[src/rtl/mem_arbiter_pkg.sv]
// Shared CPU constants and types for the memory arbiter.
// Holds the FSM encoding and default bus width.
package mem_arbiter_pkg;

    typedef enum logic {
        ST_IDLE = 1'b0,
        ST_BUSY = 1'b1
    } arb_state_e;

    localparam int WORD_SIZE_DEF = 16;
    localparam int PORT_INSTR    = 0;
    localparam int PORT_DATA     = 1;
    localparam int MAX_PORTS     = 8;

    // Width of a port index; never narrower than one bit.
    function automatic int idx_w(input int n);
        return (n <= 2) ? 1 : $clog2(n);
    endfunction

endpackage

[src/rtl/mem_arbiter_if.sv]
// Requester and memory bus bundle for mem_arbiter.
// master = arbiter side, slave = requesters plus memory.
interface mem_arbiter_if
    import mem_arbiter_pkg::*;
#(
    parameter int WORD_SIZE = WORD_SIZE_DEF,
    parameter int NUM_PORTS = 2
);
    logic [NUM_PORTS-1:0]           req_read;
    logic [NUM_PORTS-1:0]           req_write;
    logic [NUM_PORTS*WORD_SIZE-1:0] req_address;
    logic [NUM_PORTS*WORD_SIZE-1:0] req_wdata;
    logic [WORD_SIZE-1:0]           req_rdata;
    logic [NUM_PORTS-1:0]           req_done;
    logic                           req_err;
    logic                           mem_read;
    logic                           mem_write;
    logic [WORD_SIZE-1:0]           mem_address;
    logic [WORD_SIZE-1:0]           mem_wdata;
    logic [WORD_SIZE-1:0]           mem_rdata;
    logic                           mem_ready;

    modport master (
        input  req_read, req_write, req_address, req_wdata,
        input  mem_rdata, mem_ready,
        output req_rdata, req_done, req_err,
        output mem_read, mem_write, mem_address, mem_wdata
    );

    modport slave (
        output req_read, req_write, req_address, req_wdata,
        output mem_rdata, mem_ready,
        input  req_rdata, req_done, req_err,
        input  mem_read, mem_write, mem_address, mem_wdata
    );
endinterface

[src/rtl/mem_arbiter_rr_picker.sv]
// Combinational requester picker: fixed priority or
// round-robin search starting at i_start and wrapping.
module rr_picker #(
    parameter int NUM_PORTS = 2,
    parameter int IW        = 1
) (
    input  logic [NUM_PORTS-1:0] i_req,
    input  logic [IW-1:0]        i_start,
    input  logic                 i_rr,
    output logic [IW-1:0]        o_idx,
    output logic                 o_valid
);
    int w_base;
    int w_cand;

    // Walk offsets from farthest to nearest so the nearest requester wins.
    always_comb begin
        o_idx   = '0;
        o_valid = 1'b0;
        w_base  = i_rr ? int'(i_start) : 0;
        w_cand  = 0;
        for (int k = NUM_PORTS - 1; k >= 0; k--) begin
            w_cand = (w_base + k) % NUM_PORTS;
            if (i_req[w_cand]) begin
                o_idx   = IW'(w_cand);
                o_valid = 1'b1;
            end
        end
    end

endmodule

[src/rtl/mem_arbiter.sv]
// Shares one memory port among NUM_PORTS requesters:
// one outstanding command, timeout abort, registered mem_* bus.
module mem_arbiter
    import mem_arbiter_pkg::*;
#(
    parameter int WORD_SIZE = WORD_SIZE_DEF,
    parameter int NUM_PORTS = 2,
    parameter int RR_MODE   = 0,
    parameter int TIMEOUT   = 64
) (
    input logic          clk,
    input logic          reset,
    mem_arbiter_if.master bus
);
    localparam int             IW       = idx_w(NUM_PORTS);
    localparam logic [IW-1:0]  LAST_IDX = IW'(NUM_PORTS - 1);
    localparam logic [7:0]     WAIT_MAX = 8'(TIMEOUT - 1);

    arb_state_e           r_state;
    arb_state_e           w_next;
    logic [IW-1:0]        r_grant;
    logic [IW-1:0]        w_start;
    logic [IW-1:0]        w_pick;
    logic                 w_valid;
    logic [7:0]           r_wait;
    logic                 r_mem_read;
    logic                 r_mem_write;
    logic [WORD_SIZE-1:0] r_mem_addr;
    logic [WORD_SIZE-1:0] r_mem_wdata;
    logic [WORD_SIZE-1:0] w_sel_addr;
    logic [WORD_SIZE-1:0] w_sel_wdata;
    logic                 w_sel_wr;
    logic [NUM_PORTS-1:0] w_req;
    logic [NUM_PORTS-1:0] w_done;
    logic                 w_err;
    logic                 w_timeout;
    logic [WORD_SIZE-1:0] w_rdata;

    assign w_req   = bus.req_read | bus.req_write;
    // r_grant doubles as last_grant for the round-robin start point.
    assign w_start = (r_grant == LAST_IDX) ? '0 : r_grant + 1'b1;

    rr_picker #(
        .NUM_PORTS (NUM_PORTS),
        .IW        (IW)
    ) u_pick (
        .i_req   (w_req),
        .i_start (w_start),
        .i_rr    (RR_MODE != 0),
        .o_idx   (w_pick),
        .o_valid (w_valid)
    );

    always_comb begin
        w_sel_addr  = '0;
        w_sel_wdata = '0;
        w_sel_wr    = 1'b0;
        for (int i = 0; i < NUM_PORTS; i++) begin
            if (w_pick == IW'(i)) begin
                w_sel_addr  = bus.req_address[i*WORD_SIZE +: WORD_SIZE];
                w_sel_wdata = bus.req_wdata[i*WORD_SIZE +: WORD_SIZE];
                w_sel_wr    = bus.req_write[i];
            end
        end
    end

    assign w_timeout = (r_state == ST_BUSY) && !bus.mem_ready &&
                       (r_wait == WAIT_MAX);

    always_comb begin
        w_next  = r_state;
        w_done  = '0;
        w_err   = 1'b0;
        w_rdata = '0;
        unique case (r_state)
            ST_IDLE: begin
                if (w_valid) w_next = ST_BUSY;
            end
            ST_BUSY: begin
                if (bus.mem_ready || w_timeout) begin
                    w_next = ST_IDLE;
                    for (int i = 0; i < NUM_PORTS; i++) begin
                        if (r_grant == IW'(i)) w_done[i] = 1'b1;
                    end
                    w_err   = w_timeout;
                    w_rdata = bus.mem_ready ? bus.mem_rdata : '0;
                end
            end
            default: w_next = ST_IDLE;
        endcase
        // An aborted transaction must never report completion.
        if (reset) begin
            w_next  = ST_IDLE;
            w_done  = '0;
            w_err   = 1'b0;
            w_rdata = '0;
        end
    end

    always_ff @(posedge clk) begin
        if (reset) begin
            r_state     <= ST_IDLE;
            r_grant     <= LAST_IDX;
            r_wait      <= '0;
            r_mem_read  <= 1'b0;
            r_mem_write <= 1'b0;
            r_mem_addr  <= '0;
            r_mem_wdata <= '0;
        end else begin
            r_state <= w_next;
            unique case (r_state)
                ST_IDLE: begin
                    if (w_valid) begin
                        r_grant     <= w_pick;
                        r_wait      <= '0;
                        r_mem_write <= w_sel_wr;
                        r_mem_read  <= !w_sel_wr;
                        r_mem_addr  <= w_sel_addr;
                        r_mem_wdata <= w_sel_wdata;
                    end
                end
                ST_BUSY: begin
                    if (w_next == ST_IDLE) begin
                        r_mem_read  <= 1'b0;
                        r_mem_write <= 1'b0;
                    end else begin
                        r_wait <= r_wait + 1'b1;
                    end
                end
                default: ;
            endcase
        end
    end

    assign bus.req_done    = w_done;
    assign bus.req_err     = w_err;
    assign bus.req_rdata   = w_rdata;
    assign bus.mem_read    = r_mem_read;
    assign bus.mem_write   = r_mem_write;
    assign bus.mem_address = r_mem_addr;
    assign bus.mem_wdata   = r_mem_wdata;

endmodule
[src/flat_wrapper.sv]
// flat-port wrapper written by rule: the top's interface ports become plain ports
module mem_arbiter_flat import mem_arbiter_pkg::*;
#(
    parameter int WORD_SIZE = WORD_SIZE_DEF,
    parameter int NUM_PORTS = 2,
    parameter int RR_MODE   = 0,
    parameter int TIMEOUT   = 64
)
  (clk, reset, bus_req_read, bus_req_write, bus_req_address, bus_req_wdata, bus_mem_rdata, bus_mem_ready, bus_req_rdata, bus_req_done, bus_req_err, bus_mem_read, bus_mem_write, bus_mem_address, bus_mem_wdata);
  mem_arbiter_if #(.WORD_SIZE(WORD_SIZE), .NUM_PORTS(NUM_PORTS)) bus_i ();
  input logic clk;
  input logic reset;
  input wire logic [$bits(bus_i.req_read)-1:0] bus_req_read;
  input wire logic [$bits(bus_i.req_write)-1:0] bus_req_write;
  input wire logic [$bits(bus_i.req_address)-1:0] bus_req_address;
  input wire logic [$bits(bus_i.req_wdata)-1:0] bus_req_wdata;
  input wire logic [$bits(bus_i.mem_rdata)-1:0] bus_mem_rdata;
  input wire logic [$bits(bus_i.mem_ready)-1:0] bus_mem_ready;
  output wire logic [$bits(bus_i.req_rdata)-1:0] bus_req_rdata;
  output wire logic [$bits(bus_i.req_done)-1:0] bus_req_done;
  output wire logic [$bits(bus_i.req_err)-1:0] bus_req_err;
  output wire logic [$bits(bus_i.mem_read)-1:0] bus_mem_read;
  output wire logic [$bits(bus_i.mem_write)-1:0] bus_mem_write;
  output wire logic [$bits(bus_i.mem_address)-1:0] bus_mem_address;
  output wire logic [$bits(bus_i.mem_wdata)-1:0] bus_mem_wdata;
  assign bus_i.req_read = bus_req_read;
  assign bus_i.req_write = bus_req_write;
  assign bus_i.req_address = bus_req_address;
  assign bus_i.req_wdata = bus_req_wdata;
  assign bus_i.mem_rdata = bus_mem_rdata;
  assign bus_i.mem_ready = bus_mem_ready;
  assign bus_req_rdata = bus_i.req_rdata;
  assign bus_req_done = bus_i.req_done;
  assign bus_req_err = bus_i.req_err;
  assign bus_mem_read = bus_i.mem_read;
  assign bus_mem_write = bus_i.mem_write;
  assign bus_mem_address = bus_i.mem_address;
  assign bus_mem_wdata = bus_i.mem_wdata;
  mem_arbiter #(.WORD_SIZE(WORD_SIZE), .NUM_PORTS(NUM_PORTS), .RR_MODE(RR_MODE), .TIMEOUT(TIMEOUT)) u_core (.clk(clk), .reset(reset), .bus(bus_i));
endmodule
[config.mk]
export PLATFORM = asap7
export DESIGN_NAME = mem_arbiter_flat
export DESIGN_NICKNAME = d
export VERILOG_FILES = /design/src/rtl/mem_arbiter_pkg.sv /design/src/rtl/mem_arbiter_if.sv /design/src/rtl/mem_arbiter_rr_picker.sv /design/src/rtl/mem_arbiter.sv /design/src/flat_wrapper.sv
export SDC_FILE = /design/constraint.sdc
export NUM_CORES = 1
export LEC_CHECK = 0
export BUFFER_PORTS_ARGS = -buffer_cell BUFx2_ASAP7_75t_R
export CAP_MARGIN = 20
export CORE_UTILIZATION = 49
export CORNER = BC
export CTS_BUF_LIST = BUFx8_ASAP7_75t_R
export DETAILED_ROUTE_END_ITERATION = 7
export PLACE_DENSITY = 0.91
export SLEW_MARGIN = 20
export SYNTH_ARGS = -nofsm -noshare
export SYNTH_HDL_FRONTEND = slang
export SYNTH_SLANG_ARGS = --single-unit
[constraint.sdc]
# times in ps, capacitances in fF
create_clock -name clk -period 350 [get_ports clk]
set_input_delay 70 -clock clk [delete_from_list [all_inputs] [get_ports clk]]
set_output_delay 70 -clock clk [all_outputs]
set_load 2 [all_outputs]
==> summary.md <==
The flow ran to the end, and the final reports show no timing, DRC or antenna violations. The run gives 289 um as the wire length on M2. For the final count of negative-setup-slack endpoints, the log shows 0. In this run the deepest clock path goes through 2 buffers. After layout, the worst path uses 83.03% of the clock period. Subtracting the final worst setup slack from the clock period gives 290.6 ps. IR analysis of the VDD net gives a maximum drop of 3522 uV.

The area overhead of the layout relative to synthesis came out at 29.96%. For this run the aggregate overflow at the end of global routing stands at 0. Port buffering added 139 buffers.

The cell area power density was 10310 nW/um2. The tools report the total clock sinks as 44. The path class of the tightest hold or removal check is reg2reg.

Global routing consumed, over all layers together, 9.696% of the routing resources. The count of final hold-check violations is 0. Setup repair after global routing left no endpoint under its margin. Worst path required time: 280 ps. The register clock-pin slew on the reported worst setup and hold paths was 13 ps; the proportion of synthesized chip area in sequential cells was 34.82%.

The worst register-to-register path ends at u_core.bus.mem_wdata[10]. For the pin with the worst max-slew slack, the measured transition is 165.1 ps. The run gives 3441 MHz as the highest attainable clock frequency. From left edge to right edge, the die measures 10.67 um. The sum of negative setup slack was 0 ps; the number of filler instances in the final layout was 431. Synthesis produced 321 cells. The slowest library cell on the worst path is DFFHQNx1. For the final clock skew, the log shows 1.460 ps.

The worst pin sits at a relative slew slack of 48.39%. The synthesized area per cell is 0.1148 um2. At the end of routability-driven placement, the weighted congestion stood at 0.5931. The initial utilization of the core area, before any placement, comes to 50.95%. By count the netlist is led by AO21x1, AND3x1, DFFHQNx1, INVx1, OA211x2. For this run, the slowest stage of the critical path takes 51 ps.

The core region area was 72.32 um2; the wire length of the first global-routing pass was 1439 um. The most used flip-flop cell after synthesis was DFFHQNx1. The worst register-to-register path has a depth of 4. The worst setup path is launched from a register. The number of synthesis warnings is 1, and the number of hold-repair buffers added at the cts stage is 0.

Cell taking the most area after synthesis: DFFHQNx1. Measured along the y axis, the die boundary spans 10.67 um. The signal on the critical path passes through OR4x1 -> OR3x2 -> INVx1 -> OA211x2 -> BUFx2. The internal reg-to-reg setup slack is 117 ps. In the synthesized netlist the async set-or-reset flop fraction comes to 0%.

The H-tree depth was 2. The top-area cell type share of the netlist area is 34.82%, and the count of standard-cell rows is 31. The maximum net fanout on the critical path is 7. The number of buffers added by the clock tree synthesis step was 5. Once detail routing completed, the nets flagged for antenna violations numbered 0. The run gives 26 as the number of distinct library cells after synthesis. The kind of cell with the highest combined delay along the critical path is simple AND/OR/NAND/NOR gates. The tools report the total iterations of the first detailed-routing run as 4. In this run the critical register-to-register path is launched from u_core.r_state. After synthesis, the cell types taking the most area are DFFHQNx1, AO21x1, AND3x1.

The tools report the critical path endpoint category as a primary output. The die outline area is 113.9 um2, and the DRC violation count after routing is 0. In the final design database the tool counted 528 nets. The total wire length came out at 903 um. The run gives 0 as the number of violations of the max-capacitance limit. The number of antenna diodes in the final layout is 0. The signal arrival time at the worst endpoint was 221 ps. The final max-slew violation count is 0. The net count after synthesis came out at 408. In the final layout, the share of cells above drive strength 1 is 44.44%. The vias per cell came out at 6.626. The tools report the clock root buffer as BUFx8. The number of gates given a new drive strength after cts was 0. The mapped netlist covers 36.84 um2. The path with the worst hold slack has its endpoint at u_core.r_wait[5]. The via count of the first global-routing pass came out at 3326. The routed layout has 3333 vias.

The initial DRC count was 76. Summed over all nets, the half-perimeter wirelength after detailed placement is 699.7 um. The most frequent cell after synthesis is AO21x1. The start point of the worst min-delay path is u_core.r_wait[5]. Dividing the detail-routed wire length by the instance count gives 1.795 um.

TritonCTS built the clock tree. The number of cells traversed by the worst hold path works out to 1. The pin count of the biggest net entering global routing is 44, and the count of boundary I/O pins is 140. Wire segments on M3 add up to 399 um in the final route. The number of setup buffers added after CTS is 0. The worst setup path is of the reg2out kind.

Leakage power: 27.73 nW. Hold is met by 36.56 ps. Together, buffers and inverters on the worst path number 2.

The post-synthesis sequential element count came out at 44. At the later pin of the worst-skew pair, clock insertion delay measures 36 ps. The routed length on M4 came out at 170 um.
-- stage by stage --
| stage | area (um2) | utilization [%] | total power (W) | instances | worst slack (ps) |
|---|---|---|---|---|---|
| after floorplan | 36.84 | - | 0.0003224 | 321 | 124.5 |
| final | 47.88 | 66.21 | 0.0004938 | 503 | 59.39 |
| after global routing | 47.88 | 66.21 | 0.0005081 | 503 | 53.55 |
| after detailed placement | 46.86 | 64.80 | 0.0003679 | 496 | 79.11 |
| after global placement | 46.86 | 64.80 | 0.0003661 | 496 | 82.77 |
| after CTS | 47.88 | 66.21 | 0.0004959 | 503 | 60.14 |
-- report_power, final --
group	internal, W	total, W	leakage, nW	switching, W
combinational	0.0000773	0.000146	19.8	0.0000691
clock	0.0000676	0.000132	0.859	0.0000640
sequential	0.000211	0.000216	7.06	0.00000540
total	0.000355	0.000494	27.7	0.000138
-- worst max-delay path by stage --
stage	from	endpoint	slack, ps	cells past startpoint
global placement	reset	bus_req_done[0]	83	4
floorplan	reset	bus_req_done[0]	125	4
global route	u_core.r_wait[0]	bus_req_done[1]	54	5
finish	u_core.r_wait[0]	bus_req_done[1]	59	5
CTS	u_core.r_wait[0]	bus_req_done[1]	60	5
detailed placement	reset	bus_req_done[1]	79	4
-- flip-flops by register name (all words and copies together) (netlist names) --
| signal | count |
|---|---|
| u_core.bus.mem_wdata | 16 |
| u_core.bus.mem_write | 1 |
| u_core.r_state | 1 |
| u_core.r_grant | 1 |
| u_core.bus.mem_address | 16 |
| u_core.r_wait | 8 |
| u_core.bus.mem_read | 1 |
-- per-layer routing --
layer | vias up | global-route usage, %
M1 | 1363 | -
M2 | 1631 | 18.81
M3 | 278 | 18.05
M4 | 59 | 7.573
M5 | 2 | 3.488
M6 | 0 | 0
M7 | - | 0
-- layout make-up --
cell class	instances	area, um2	area share (%)
Clock buffer	5	0.8748	1.827
Multi-Input combinational cell	202	19.73	41.20
Sequential cell	44	12.83	26.80
Inverter	44	1.925	4.019
Clock inverter	2	0.1458	0.3045
Tap cell	62	1.808	3.776
Timing Repair Buffer	144	10.57	22.08
-- cells in the final DEF (no fill, tap or decap) --
| master | count |
|---|---|
| AO221x2 | 1 |
| AOI211x1 | 1 |
| BUFx2 | 139 |
| INVx2 | 1 |
| INVx1 | 44 |
| NOR3x1 | 1 |
| AND3x1 | 51 |
| AO221x1 | 1 |
| OR2x2 | 4 |
| AOI21x1 | 1 |
| DFFHQNx1 | 44 |
| OA211x2 | 35 |
| AO32x1 | 1 |
| OA31x2 | 1 |
| AOI22x1 | 5 |
| AO21x1 | 68 |
| NAND2x1 | 7 |
| INVx4 | 1 |
| OA21x2 | 1 |
| NOR2x1 | 6 |
| OR4x1 | 3 |
| AND4x1 | 3 |
| OAI21x1 | 5 |
| BUFx8 | 5 |
| OR3x1 | 4 |
| AND2x2 | 2 |
| BUFx3 | 5 |
| OR3x2 | 1 |
-- logic make-up after synthesis --
kind of cell | synth area share [%]
AOI/OAI and AO/OA | 33.60
buffers and inverters | 11.63
DFF | 34.82
and+or+nand+nor | 19.94
Power figures use the tool's default switching activity.
